--- src/rtl/forward_pkg.sv ---
// Shared types for the EX-stage forwarding / hazard controller: select codes,
// FSM states and the in-flight instruction tracking entries.
package forward_pkg;

    localparam int unsigned REG_IDX_W   = 5;
    localparam int unsigned SEL_W       = 2;
    localparam int unsigned STALL_CNT_W = 32;

    localparam logic [SEL_W-1:0] FWD_RF    = 2'b00;
    localparam logic [SEL_W-1:0] FWD_EXMEM = 2'b01;
    localparam logic [SEL_W-1:0] FWD_MEMWB = 2'b10;

    typedef enum logic [1:0] {
        RUN     = 2'd0,
        LDSTALL = 2'd1,
        HOLD    = 2'd2
    } fsm_state_t;

    typedef struct packed {
        logic                 valid;
        logic [REG_IDX_W-1:0] rd;
        logic                 reg_write;
        logic                 mem_read;
    } trk_t;

    typedef struct packed {
        trk_t                 trk;
        logic [REG_IDX_W-1:0] rs1;
        logic [REG_IDX_W-1:0] rs2;
    } ex_trk_t;

    // True when entry t will write architectural register idx (x0 never counts).
    function automatic logic writes_reg(input trk_t t, input logic [REG_IDX_W-1:0] idx);
        return t.valid && t.reg_write && (t.rd != '0) && (t.rd == idx);
    endfunction

endpackage

--- src/rtl/forward_match.sv ---
// Per-operand forwarding select: the youngest in-flight writer of i_src wins.
module forward_match
    import forward_pkg::*;
(
    input  logic [REG_IDX_W-1:0] i_src,
    input  trk_t                 i_mem,
    input  trk_t                 i_wb,
    output logic [SEL_W-1:0]     o_sel_c
);

    logic w_unused;
    assign w_unused = ^{i_mem.mem_read, i_wb.mem_read};

    always_comb begin
        o_sel_c = FWD_RF;
        if (writes_reg(i_mem, i_src)) begin
            o_sel_c = FWD_EXMEM;
        end else if (writes_reg(i_wb, i_src)) begin
            o_sel_c = FWD_MEMWB;
        end
    end

endmodule

--- src/rtl/forward_ctrl.sv ---
// Forwarding and load-use / memory-wait hazard control for a 5-stage pipeline.
// Optional FORWARD_CTRL_STALL_CNT_EN adds a saturating stall-cycle counter.
module forward_ctrl
    import forward_pkg::*;
#(
    parameter int unsigned XLEN_REGS = 32
) (
    input  logic                         clk,
    input  logic                         rst_n,
    input  logic [$clog2(XLEN_REGS)-1:0] id_rs1,
    input  logic [$clog2(XLEN_REGS)-1:0] id_rs2,
    input  logic [$clog2(XLEN_REGS)-1:0] id_rd,
    input  logic                         id_valid,
    input  logic                         id_reg_write,
    input  logic                         id_mem_read,
    input  logic                         flush,
    input  logic                         mem_wait,
    output logic [SEL_W-1:0]             fwd_a_sel,
    output logic [SEL_W-1:0]             fwd_b_sel,
    output logic                         stall,
    output logic                         ex_bubble
`ifdef FORWARD_CTRL_STALL_CNT_EN
    ,
    output logic [STALL_CNT_W-1:0]       stall_cnt
`endif
);

    fsm_state_t r_state;
    fsm_state_t w_state_nxt;
    ex_trk_t    r_ex;
    ex_trk_t    w_ex_nxt;
    ex_trk_t    w_id_entry;
    trk_t       r_mem;
    trk_t       r_wb;
    logic       w_load_use;
    logic       w_stall;
    logic       w_bubble;
    logic       w_advance;

    always_comb begin
        w_id_entry               = '0;
        w_id_entry.trk.valid     = id_valid;
        w_id_entry.trk.rd        = REG_IDX_W'(id_rd);
        w_id_entry.trk.reg_write = id_reg_write;
        w_id_entry.trk.mem_read  = id_mem_read;
        w_id_entry.rs1           = REG_IDX_W'(id_rs1);
        w_id_entry.rs2           = REG_IDX_W'(id_rs2);
    end

    assign w_load_use = r_ex.trk.valid && r_ex.trk.mem_read && (r_ex.trk.rd != '0) && id_valid
                     && ((r_ex.trk.rd == REG_IDX_W'(id_rs1)) || (r_ex.trk.rd == REG_IDX_W'(id_rs2)));

    // Next state and stall decisions; mem_wait dominates flush, flush dominates load-use.
    always_comb begin
        w_state_nxt = r_state;
        w_stall     = 1'b0;
        w_bubble    = 1'b0;
        w_advance   = 1'b1;
        w_ex_nxt    = w_id_entry;
        if (mem_wait) begin
            w_state_nxt = HOLD;
            w_stall     = 1'b1;
            w_advance   = 1'b0;
            w_ex_nxt    = r_ex;
        end else if (flush) begin
            w_state_nxt = RUN;
            w_ex_nxt    = '0;
        end else begin
            case (r_state)
                RUN, HOLD: begin
                    w_state_nxt = RUN;
                    if (w_load_use) begin
                        w_state_nxt = LDSTALL;
                        w_stall     = 1'b1;
                        w_bubble    = 1'b1;
                        w_ex_nxt    = '0;
                    end
                end
                default: w_state_nxt = RUN;
            endcase
        end
    end

    always_ff @(posedge clk or negedge rst_n) begin
        if (!rst_n) begin
            r_state <= RUN;
            r_ex    <= '0;
            r_mem   <= '0;
            r_wb    <= '0;
        end else begin
            r_state <= w_state_nxt;
            r_ex    <= w_ex_nxt;
            if (w_advance) begin
                r_mem <= r_ex.trk;
                r_wb  <= r_mem;
            end
        end
    end

    // Stall reacts to the same-cycle ID operands, so it cannot be registered.
    assign stall     = rst_n & w_stall;
    assign ex_bubble = rst_n & w_bubble;

    forward_match u_match_a (
        .i_src   (r_ex.rs1),
        .i_mem   (r_mem),
        .i_wb    (r_wb),
        .o_sel_c (fwd_a_sel)
    );

    forward_match u_match_b (
        .i_src   (r_ex.rs2),
        .i_mem   (r_mem),
        .i_wb    (r_wb),
        .o_sel_c (fwd_b_sel)
    );

`ifdef FORWARD_CTRL_STALL_CNT_EN
    logic [STALL_CNT_W-1:0] r_stall_cnt;

    always_ff @(posedge clk or negedge rst_n) begin
        if (!rst_n) begin
            r_stall_cnt <= '0;
        end else if (w_stall && (r_stall_cnt != '1)) begin
            r_stall_cnt <= r_stall_cnt + STALL_CNT_W'(1);
        end
    end

    assign stall_cnt = r_stall_cnt;
`endif

endmodule

--- config.mk ---
export PLATFORM = ihp-sg13g2
export DESIGN_NAME = forward_ctrl
export DESIGN_NICKNAME = d
export VERILOG_FILES = /design/src/rtl/forward_pkg.sv /design/src/rtl/forward_match.sv /design/src/rtl/forward_ctrl.sv
export SDC_FILE = /design/constraint.sdc
export NUM_CORES = 1
export LEC_CHECK = 0
export BUFFER_PORTS_ARGS = -buffer_cell sg13g2_buf_2
export CAP_MARGIN = 25
export CORE_ASPECT_RATIO = 0.8
export CORE_MARGIN = 25
export CORE_UTILIZATION = 41
export DETAILED_ROUTE_END_ITERATION = 10
export PLACE_DENSITY = 0.67
export SKIP_CTS_REPAIR_TIMING = 1
export SLEW_MARGIN = 15
export SYNTH_ARGS = -nofsm -noshare
export SYNTH_HDL_FRONTEND = slang
export SYNTH_SLANG_ARGS = --single-unit
export TNS_END_PERCENT = 5
--- constraint.sdc ---
create_clock -name clk -period 1.5 [get_ports clk]
set_input_delay 0.15 -clock clk [delete_from_list [all_inputs] [get_ports clk]]
set_output_delay 0.15 -clock clk [all_outputs]
set_load 0.01 [all_outputs]
==> flow_metrics.env, run 1 <==
export IMPL_clock_sinks=33
export IMPL_ys_ff_latch=33
export IMPL_leakage_nw=304
export IMPL_nets=296
export IMPL_yosysUniqueCellTypes=26
export IMPL_p_per_area_mw_per_mm2=547
export IMPL_setup_violations=0
export IMPL_required_ns=1.35
export IMPL_run_status="complete, no violations"
export IMPL_startpoint="r_ex[13]$_DFFE_PN0N_"
export IMPL_drive_gt1_share_pct=15.8
export IMPL_worst_pin_slew_ns=0.222
export IMPL_fin_util_pct=48.4
export IMPL_clock_fmax_ghz=0.749
export IMPL_clock_skew_final_ns=0.00335
export IMPL_num_vias=1848
export IMPL_die_height_um=136
export IMPL_drc=0
export IMPL_crit_chain="xor2_1, nor3_2, a22oi_1, nor4_2, buf_2"
export IMPL_rows=22
export IMPL_hpwlAfterDp_mm=5.91
export IMPL_grt_start_max_net_pins=9
export IMPL_synth_seq_area_share_pct=42.9
export IMPL_synth_top_flop_cell="dfrbpq_1"
export IMPL_root_buffer="buf_4"
export IMPL_first_pass_iters=4
export IMPL_hold_violations=0
export IMPL_fin_tns_setup_ns=0
export IMPL_synth_top_area_share_pct=42.9
export IMPL_antenna_left=0
export IMPL_r2r_start="r_ex[13]$_DFFE_PN0N_"
export IMPL_clockBufferDepth=2
export IMPL_syn2layout_area_growth_pct=13.9
export IMPL_max_cap_viol_count=0
export IMPL_rsz0062_at_grt="false"
export IMPL_arrival_ns=1.19
export IMPL_die_area_mm2=0.0213
export IMPL_wl_per_cell_um=28.1
export IMPL_drt_iter0_markers=221
export IMPL_ir_worst_vdd_mv=3.89
export IMPL_grt_ovfl_total=0
export IMPL_slowest_stage="dfrbpq_1"
export IMPL_synth_largest_area_cell="dfrbpq_1"
export IMPL_regArea_mm2=0.00162
export IMPL_viasPerCell=6.62
export IMPL_critPathTopFamily="simple AND/OR/NAND/NOR gates"
export IMPL_synth_cell_area_mm2=0.00377
export IMPL_syn_instance_count=214
export IMPL_cts_clk_slew_worst_paths_ns=0.04
export IMPL_max_stage_delay_ns=0.23
export IMPL_fp_dieW_um=157
export IMPL_multi_input_area_mm2=0.00199
export IMPL_cp_max_fo=5
export IMPL_antenna_found_initial=0
export IMPL_cts_tree="done"
export IMPL_synth_avg_cell_area_um2=17.6
export IMPL_fin_crit_ns=1.34
export IMPL_hp_class="input port to asynchronous set/reset pin"
export IMPL_start_util_pct=42.5
export IMPL_grt_pass1_vias=1951
export IMPL_path_buf_inv=1
export IMPL_drv_fanout=0
export IMPL_design_portCount=28
export IMPL_diodes=0
export IMPL_min_period_over_period_pct=89.0
export IMPL_critPathKind="register to output port"
export IMPL_globalplace_congestion=0.512
export IMPL_nWellTaps=0
export IMPL_slew_headroom_pct=91.2
export IMPL_worstSetupEndpointType="output port"
export IMPL_grt_pass1_wl_mm=12.4
export IMPL_syn_num_nets=236
export IMPL_h_tree_depth=3
export IMPL_gr_usage_all_layers_pct=5.27
export IMPL_cts_buffers=9
export IMPL_port_buffers=27
export IMPL_drv_slew=0
export IMPL_wl_mm=7.84
export IMPL_cp_start_kind="register"
export IMPL_core_mm2=0.00886
export IMPL_ys_warn_count=1
export IMPL_synthTopCellsByArea="dfrbpq_1 (43%), xor2_1 (7.7%), a221oi_1 (6.9%)"
export IMPL_fillers=535
export IMPL_clk_latency_ns=0.23
-- layer usage --
| metal | vias up | wire length (um) | track usage [%] |
|---|---|---|---|
| Metal4 | 0 | 242 | 0.153 |
| Metal5 | - | 0 | 0 |
| Metal1 | 941 | - | - |
| Metal2 | 851 | 3840 | 12.2 |
| Metal3 | 56 | 3760 | 9.08 |
-- synthesized netlist by cell type, drive strengths merged, types with 7 or more instances --
library cell  instances
nor3                  7
dfrbpq               33
a221oi               18
xor2                 20
nand3                14
and2                 19
buf                  12
xnor2                10
nand2                11
or3                  18
mux2                 14
a21oi                18
-- worst paths after layout --
kind                                        end  slack (ns)  cells after the start
min in group clk           r_ex[16]$_DFFE_PN0N_        0.22                      4
hold / removal             r_state[0]$_DFF_PN0_        0.16                      1
hold reg to reg             r_wb[7]$_DFFE_PN0N_        0.32                      1
setup / recovery                      ex_bubble        0.16                      5
max in group asynchronous  r_mem[1]$_DFFE_PN0N_        0.79                      3
setup reg to reg           r_ex[14]$_DFFE_PN0N_        0.29                      6
-- logic make-up (layout without fill, tap and decap cells) --
kind of cell              Yosys count  after routing  synth area share (%)
muxes                              14             14                  6.79
xor gates and xnor gates           30             30                  11.6
and+or+nand+nor                    82             82                  22.3
buffers and inverters              16             81                  4.38
DFF                                33             33                  42.9
AOI/OAI and AO/OA                  39             39                  12.0
-- flip-flops by register name (all words and copies together), names as in the netlist --
name     cells
r_state      1
r_ex        18
r_mem        7
r_wb         7
-- power breakdown --
| group | switching [mW] | internal, mW | total (mW) |
|---|---|---|---|
| Combinational | 0.209 | 0.221 | 0.431 |
| Clock | 0.230 | 0.234 | 0.463 |
| Sequential | 0.102 | 1.35 | 1.45 |
| Total | 0.541 | 1.81 | 2.35 |
-- through the flow --
stage	total power [mW]	cells	hold slack (ns)	worst slack (ns)	cell area (um2)
6_report	2.35	279	0.165	0.165	4290
3_5_place_dp	1.88	257	0.313	0.316	4070
4_1_cts	2.35	273	0.167	0.0580	4240
5_1_grt	2.46	279	0.164	0.0714	4290
2_1_floorplan	1.76	214	0.247	0.387	3770
3_3_place_gp	1.87	257	0.310	0.340	4070
-- placed cells by master (no fill, tap or decap), drive strengths merged, types with 2 or more instances in the layout --
| cell type | instances |
|---|---|
| mux2 | 14 |
| dfrbpq | 33 |
| nand2b | 2 |
| nand3 | 14 |
| nand2 | 11 |
| a21oi | 18 |
| nor3 | 7 |
| a221oi | 18 |
| o21ai | 2 |
| nor2 | 3 |
| xor2 | 20 |
| buf | 70 |
| or3 | 18 |
| inv | 11 |
| and2 | 19 |
| xnor2 | 10 |
| nor4 | 5 |
-- area by class of cell --
type                       count  share of cell area, %
multi-input combinational    165                   46.4
sequential                    33                   37.7
timing repair buffer          61                   11.5
clock buffer                   9                   3.04
clock inverter                 7                  0.888
inverter                       4                  0.507
Note: power is estimated with default switching activity, not from simulation.
==> inputs of run 2 (changes only) <==
--- a/config.mk
+++ b/config.mk
@@ -5,15 +5,17 @@
 export SDC_FILE = /design/constraint.sdc
 export NUM_CORES = 1
 export LEC_CHECK = 0
+export ABC_AREA = 1
 export BUFFER_PORTS_ARGS = -buffer_cell sg13g2_buf_2
 export CAP_MARGIN = 25
 export CORE_ASPECT_RATIO = 0.8
 export CORE_MARGIN = 25
 export CORE_UTILIZATION = 41
 export DETAILED_ROUTE_END_ITERATION = 10
-export PLACE_DENSITY = 0.67
+export GPL_TIMING_DRIVEN = 0
+export PLACE_DENSITY = 0.69
 export SKIP_CTS_REPAIR_TIMING = 1
-export SLEW_MARGIN = 15
+export SLEW_MARGIN = 20
 export SYNTH_ARGS = -nofsm -noshare
 export SYNTH_HDL_FRONTEND = slang
 export SYNTH_SLANG_ARGS = --single-unit
==> run 2 against run 1 <==
Against the previous run: register-to-register slack worse by 0.12 ns; die area fell by 10%; area after synthesis fell by 15%; core utilization grew 1.5 points; non-clock buffer count shrank 14; critical path type unchanged; critical endpoint unchanged; largest cell class is now flip-flops and latches; largest power group unchanged; highest routed layer unchanged.
==> flow_metrics.env, run 2 <==
export IMPL_clock_sinks=33
export IMPL_r2r_end="r_ex[7]$_DFFE_PN0N_"
export IMPL_final_cell_mix="nand2_1 (47), dfrbpq_1 (32), buf_2 (28)"
export IMPL_p_total_mw=2.00
export IMPL_first_pass_iters=4
export IMPL_core_mm2=0.00740
export IMPL_grt_pass1_wl_mm=9.93
export IMPL_antenna_left=0
export IMPL_yosysUniqueCellTypes=21
export IMPL_multi_input_area_mm2=0.00144
export IMPL_nWellTaps=0
export IMPL_drv_slew=0
export IMPL_grt_ovfl_total=0
export IMPL_crit_cells=8
export IMPL_diodes=0
export IMPL_wl_metal3_mm=3.16
export IMPL_reg_top3="r_ex: 18 flops, r_mem: 7 flops, r_wb: 7 flops"
export IMPL_regArea_mm2=0.00162
export IMPL_num_vias=1392
export IMPL_hp_class="input port to register"
export IMPL_post_synth_top_count_cell="nand2_1"
export IMPL_max_cap_viol_count=0
export IMPL_clock_skew_final_ns=0.00436
export IMPL_drc=0
export IMPL_clk_latency_ns=0.23
export IMPL_syn_num_nets=215
export IMPL_synth_cell_area_mm2=0.00319
export IMPL_hold_path_depth=3
export IMPL_design_portCount=28
export IMPL_rsz0062_at_grt="false"
export IMPL_min_period_over_period_pct=89.4
export IMPL_cp_max_fo=5
export IMPL_hold_violations=0
export IMPL_max_stage_delay_ns=0.26
export IMPL_synthTopCellsByCount="nand2_1 (47), dfrbpq_1 (33), nand3_1 (24)"
export IMPL_setup_violations=0
export IMPL_die_height_um=129
export IMPL_grt_start_max_net_pins=9
export IMPL_cts_buffers=9
export IMPL_ys_ff_latch=33
export IMPL_critPathKind="register to output port"
export IMPL_syn_instance_count=193
export IMPL_cp_start_kind="register"
export IMPL_wl_per_cell_um=25.6
export IMPL_fin_tns_setup_ns=0
export IMPL_critPathTopFamily="simple AND/OR/NAND/NOR gates"
export IMPL_r2r_start="r_ex[16]$_DFFE_PN0N_"
export IMPL_antenna_found_initial=0
export IMPL_fin_crit_ns=1.34
export IMPL_path_buf_inv=1
export IMPL_layout_commonest_cell="nand2_1"
export IMPL_fillers=441
export IMPL_fp_dieW_um=149
export IMPL_hpwlAfterDp_mm=4.94
export IMPL_clockBufferDepth=2
export IMPL_dr_wl_metal4_um=10
export IMPL_arrival_ns=1.19
export IMPL_drive_gt1_share_pct=19.3
export IMPL_metal2Wirelength_mm=3.20
export IMPL_port_buffers=26
export IMPL_viasPerCell=5.59
export IMPL_die_area_mm2=0.0191
export IMPL_nets=266
export IMPL_cts_tree="done"
export IMPL_setup_slack_ns=0.158
export IMPL_ys_warn_count=1
export IMPL_required_ns=1.35
export IMPL_worst_pin_slew_ns=0.246
export IMPL_wl_mm=6.37
export IMPL_run_status="complete, no violations"
export IMPL_synth_largest_area_cell="dfrbpq_1"
export IMPL_regToRegSetupSlack_ns=0.17
export IMPL_grt_pass1_vias=1520
export IMPL_largest_reg_flops=18
export IMPL_synth_avg_cell_area_um2=16.5
export IMPL_h_tree_depth=3
export IMPL_globalplace_congestion=0.513
export IMPL_synth_top_area_share_pct=50.7
export IMPL_gr_usage_all_layers_pct=4.92
export IMPL_p_per_area_mw_per_mm2=541
export IMPL_slew_headroom_pct=90.2
export IMPL_syn2layout_area_growth_pct=16.0
export IMPL_pre_cts_ws_ns=0.0810
export IMPL_root_buffer="buf_4"
export IMPL_rr_worst_depth=10
export IMPL_rows=20
export IMPL_cts_clk_slew_worst_paths_ns=0.04
export IMPL_min_from="id_rd[0]"
export IMPL_crit_chain="xnor2_1, nand2_1, nor2_2, nand2_2, nand2_2, nand3_1, nor3_1, buf_2"
export IMPL_path_common_cell="nand2_2"
export IMPL_start_util_pct=43.0
export IMPL_worstSetupEndpointType="output port"
export IMPL_synth_top_flop_cell="dfrbpq_1"
export IMPL_ir_worst_vdd_mv=8.80
export IMPL_regMostFlops="r_ex"
export IMPL_slowest_stage="dfrbpq_1"
export IMPL_drv_fanout=0
export IMPL_synthTopCellsByArea="dfrbpq_1 (51%), nand2_1 (11%), xnor2_1 (7.7%)"
export IMPL_drt_iter0_markers=70
export IMPL_synth_seq_area_share_pct=50.7
export IMPL_clock_fmax_ghz=0.745
export IMPL_min_to="r_ex[12]$_DFFE_PN0N_"
export IMPL_leakage_nw=248
run 2: metal layers:
layer	vias up	part of all wire, %	global-route usage, %
Metal5	-	0	0
Metal4	0	0.16	0
Metal3	6	50	8.69
Metal2	624	50	11.3
Metal1	762	-	-
run 2: final cells by class:
| class | count | area share (%) |
|---|---|---|
| inverter | 10 | 1.47 |
| timing repair buffer | 40 | 9.18 |
| clock buffer | 9 | 3.53 |
| sequential | 33 | 43.8 |
| multi-input combinational | 143 | 38.9 |
| clock inverter | 7 | 1.03 |
| buffer | 7 | 2.06 |
run 2: kinds of logic after synthesis:
family	Yosys count	share of synthesized area, %
AO/OA/AOI/OAI	11	3.13
AND/OR/NAND/NOR	97	25.5
buffers and inverters	17	4.10
flip-flops	33	50.7
multiplexers	5	2.85
XOR/XNOR	30	13.7
run 2: power by group:
part | internal [mW] | total, mW | switching, mW
sequential | 1.28 | 1.34 | 0.0560
clock | 0.233 | 0.452 | 0.219
combinational | 0.105 | 0.211 | 0.106
run 2: worst max path at each step:
stage / startpoint / endpoint / slack (ns)
2_1_floorplan: r_ex[12]$_DFFE_PN0N_ / ex_bubble / 0.57
3_3_place_gp: r_ex[12]$_DFFE_PN0N_ / r_ex[7]$_DFFE_PN0N_ / 0.40
3_5_place_dp: r_ex[16]$_DFFE_PN0N_ / r_ex[7]$_DFFE_PN0N_ / 0.08
4_1_cts: r_ex[16]$_DFFE_PN0N_ / r_ex[7]$_DFFE_PN0N_ / 0.07
5_1_grt: r_ex[15]$_DFFE_PN0N_ / ex_bubble / 0.02
6_report: r_ex[15]$_DFFE_PN0N_ / ex_bubble / 0.16
run 2: worst register-to-register path, delay by kind of cell, from the launching register on:
family,cells,stage delay [ns]
and+or+nand+nor,6,0.54
buffers and inverters,4,0.45
DFF,1,0.21
run 2: stage by stage:
step                      hold WS (ns)  instance area [um2]  std cells  utilization, %
final                           0.0838                 3700        249            49.9
after floorplan                  0.247                 3190        193               -
after detailed placement         0.288                 3520        233            47.6
after global routing            0.0686                 3700        249            49.9
after CTS                       0.0726                 3690        249            49.9
after global placement           0.278                 3420        219            46.2
==> inputs of run 3 (changes only) <==
--- a/config.mk
+++ b/config.mk
@@ -5,15 +5,13 @@
 export SDC_FILE = /design/constraint.sdc
 export NUM_CORES = 1
 export LEC_CHECK = 0
-export ABC_AREA = 1
 export BUFFER_PORTS_ARGS = -buffer_cell sg13g2_buf_2
 export CAP_MARGIN = 25
-export CORE_ASPECT_RATIO = 0.8
 export CORE_MARGIN = 25
 export CORE_UTILIZATION = 41
 export DETAILED_ROUTE_END_ITERATION = 10
 export GPL_TIMING_DRIVEN = 0
-export PLACE_DENSITY = 0.69
+export PLACE_DENSITY = 0.67
 export SKIP_CTS_REPAIR_TIMING = 1
 export SLEW_MARGIN = 20
 export SYNTH_ARGS = -nofsm -noshare
==> run 3 against run 2 <==
Against the previous run: die area grew 11%; routed wire length increased by 32%; worst setup slack got worse by 0.083 ns; final cell count rose by 22%; largest cell class is now multi-input combinational cells; highest routed layer unchanged; via count grew 36%; clock power is essentially flat; sequential power is 9% higher; worst hold slack better by 0.12 ns.
==> flow_metrics.env, run 3 (synthesized netlist as in run 1, its figures left out) <==
export IMPL_run_status="complete, no violations"
export IMPL_die_area_mm2=0.0213
export IMPL_cp_max_fo=7
export IMPL_fp_dieW_um=146
export IMPL_h_tree_depth=3
export IMPL_fin_crit_ns=1.42
export IMPL_regToRegSetupSlack_ns=0.27
export IMPL_grt_start_max_net_pins=9
export IMPL_num_vias=1893
export IMPL_grt_ovfl_total=0
export IMPL_syn2layout_area_growth_pct=24.2
export IMPL_drive_gt1_share_pct=19.4
export IMPL_worstSetupEndpointType="output port"
export IMPL_final_cell_mix="buf_1 (48), dfrbpq_1 (28), buf_2 (27)"
export IMPL_cts_buffers=9
export IMPL_clock_skew_final_ns=0.00613
export IMPL_drv_fanout=0
export IMPL_cp_start_kind="register"
export IMPL_arrival_ns=1.27
export IMPL_diodes=0
export IMPL_first_pass_iters=4
export IMPL_cts_tree="done"
export IMPL_gr_usage_all_layers_pct=5.32
export IMPL_setup_slack_ns=0.0755
export IMPL_startpoint="r_ex[13]$_DFFE_PN0N_"
export IMPL_p_per_area_mw_per_mm2=527
export IMPL_start_util_pct=43.7
export IMPL_rr_worst_depth=7
export IMPL_antenna_left=0
export IMPL_globalplace_congestion=0.488
export IMPL_critPathKind="register to output port"
export IMPL_slew_headroom_pct=90.7
export IMPL_layout_commonest_cell="buf_1"
export IMPL_wl_per_cell_um=27.6
export IMPL_drv_slew=0
export IMPL_setup_violations=0
export IMPL_required_ns=1.35
export IMPL_worst_pin_slew_ns=0.232
export IMPL_r2r_start="r_ex[13]$_DFFE_PN0N_"
export IMPL_hpwlAfterDp_mm=6.44
export IMPL_ir_worst_vdd_mv=3.62
export IMPL_drt_iter0_markers=148
export IMPL_design_portCount=28
export IMPL_viasPerCell=6.23
export IMPL_largest_reg_flops=18
export IMPL_root_buffer="buf_4"
export IMPL_pre_cts_ws_ns=-0.110
export IMPL_clock_sinks=33
export IMPL_leakage_nw=273
export IMPL_wl_mm=8.40
export IMPL_fillers=492
export IMPL_grt_pass1_vias=1856
export IMPL_clk_latency_ns=0.22
export IMPL_core_mm2=0.00862
export IMPL_rows=24
export IMPL_drc=0
export IMPL_hold_violations=0
export IMPL_nWellTaps=0
export IMPL_hp_class="input port to register"
export IMPL_clock_fmax_ghz=0.702
export IMPL_nets=321
export IMPL_hold_slack_ns=0.201
export IMPL_clockBufferDepth=2
export IMPL_max_cap_viol_count=0
export IMPL_r2r_end="r_ex[9]$_DFFE_PN0N_"
export IMPL_endpoint="ex_bubble"
export IMPL_grt_pass1_wl_mm=12.6
export IMPL_antenna_found_initial=0
export IMPL_regMostFlops="r_ex"
export IMPL_reg_top3="r_ex: 18 flops, r_mem: 7 flops, r_wb: 7 flops"
export IMPL_cts_clk_slew_worst_paths_ns=0.04
export IMPL_die_height_um=146
export IMPL_min_period_over_period_pct=95.0
export IMPL_port_buffers=26
## run 3: cell count changes in the layout (fill, tap and decap cells not counted), moves of 8 or more
| cell | before | now |
|---|---|---|
| nand3_1 | 24 | 14 |
| or3_1 | 0 | 18 |
| a21oi_1 | 4 | 18 |
| a221oi_1 | 0 | 18 |
| mux2_1 | 5 | 13 |
| buf_1 | 17 | 48 |
| and2_1 | 0 | 19 |
| nand2_1 | 47 | 11 |
## run 3: metrics by stage
step | setup TNS [ns] | power, mW | cell area [um2] | instances | utilization, %
after detailed placement | -0.210 | 1.92 | 4180 | 264 | 48.5
after global routing | -0.0167 | 2.59 | 4680 | 304 | 54.3
final | 0 | 2.47 | 4680 | 304 | 54.3
after CTS | -0.754 | 2.38 | 4350 | 280 | 50.4
after global placement | 0 | 1.88 | 4000 | 240 | 46.4
after floorplan | 0 | 1.76 | 3770 | 214 | -
## run 3: how the worst min path moves through the flow
stage | from | endpoint | slack [ns] | cells after the start
final | id_rd[4] | r_ex[16]$_DFFE_PN0N_ | 0.20 | 4
after global routing | id_rd[4] | r_ex[16]$_DFFE_PN0N_ | 0.19 | 4
after CTS | id_rd[4] | r_ex[16]$_DFFE_PN0N_ | 0.19 | 4
after detailed placement | r_wb[1]$_DFFE_PN0N_ | r_wb[1]$_DFFE_PN0N_ | 0.31 | 1
after global placement | r_ex[11]$_DFFE_PN0N_ | r_mem[1]$_DFFE_PN0N_ | 0.30 | 1
after floorplan | rst_n | r_ex[0]$_DFFE_PN0N_ | 0.25 | 0
## run 3: routing by layer
metal,GRT usage [%],wire length (um)
Metal4,0,446
Metal2,13.5,4280
Metal3,8.34,3670
Metal5,0,0
## run 3: critical path: stages (launching register included)
cell and delay [ns]:
dfrbpq_2 0.21, xor2_1 0.11, nor3_2 0.14, buf_8 0.11
buf_16 0.07, a22oi_1 0.13, nor4_2 0.16, buf_2 0.11
## run 3: layout make-up
type	count	area (um2)	share of cell area, %
Buffer	9	81.6	1.74
Clock inverter	7	38.1	0.814
Clock buffer	9	131	2.79
Multi-Input combinational cell	165	1990	42.4
Inverter	4	21.8	0.465
Timing Repair Buffer	77	797	17.0
Sequential cell	33	1630	34.7
## run 3: power by group
group / switching, mW / total, mW / internal, mW
sequential: 0.0994 / 1.46 / 1.36
combinational: 0.237 / 0.557 / 0.320
clock: 0.222 / 0.455 / 0.233
total: 0.558 / 2.47 / 1.91
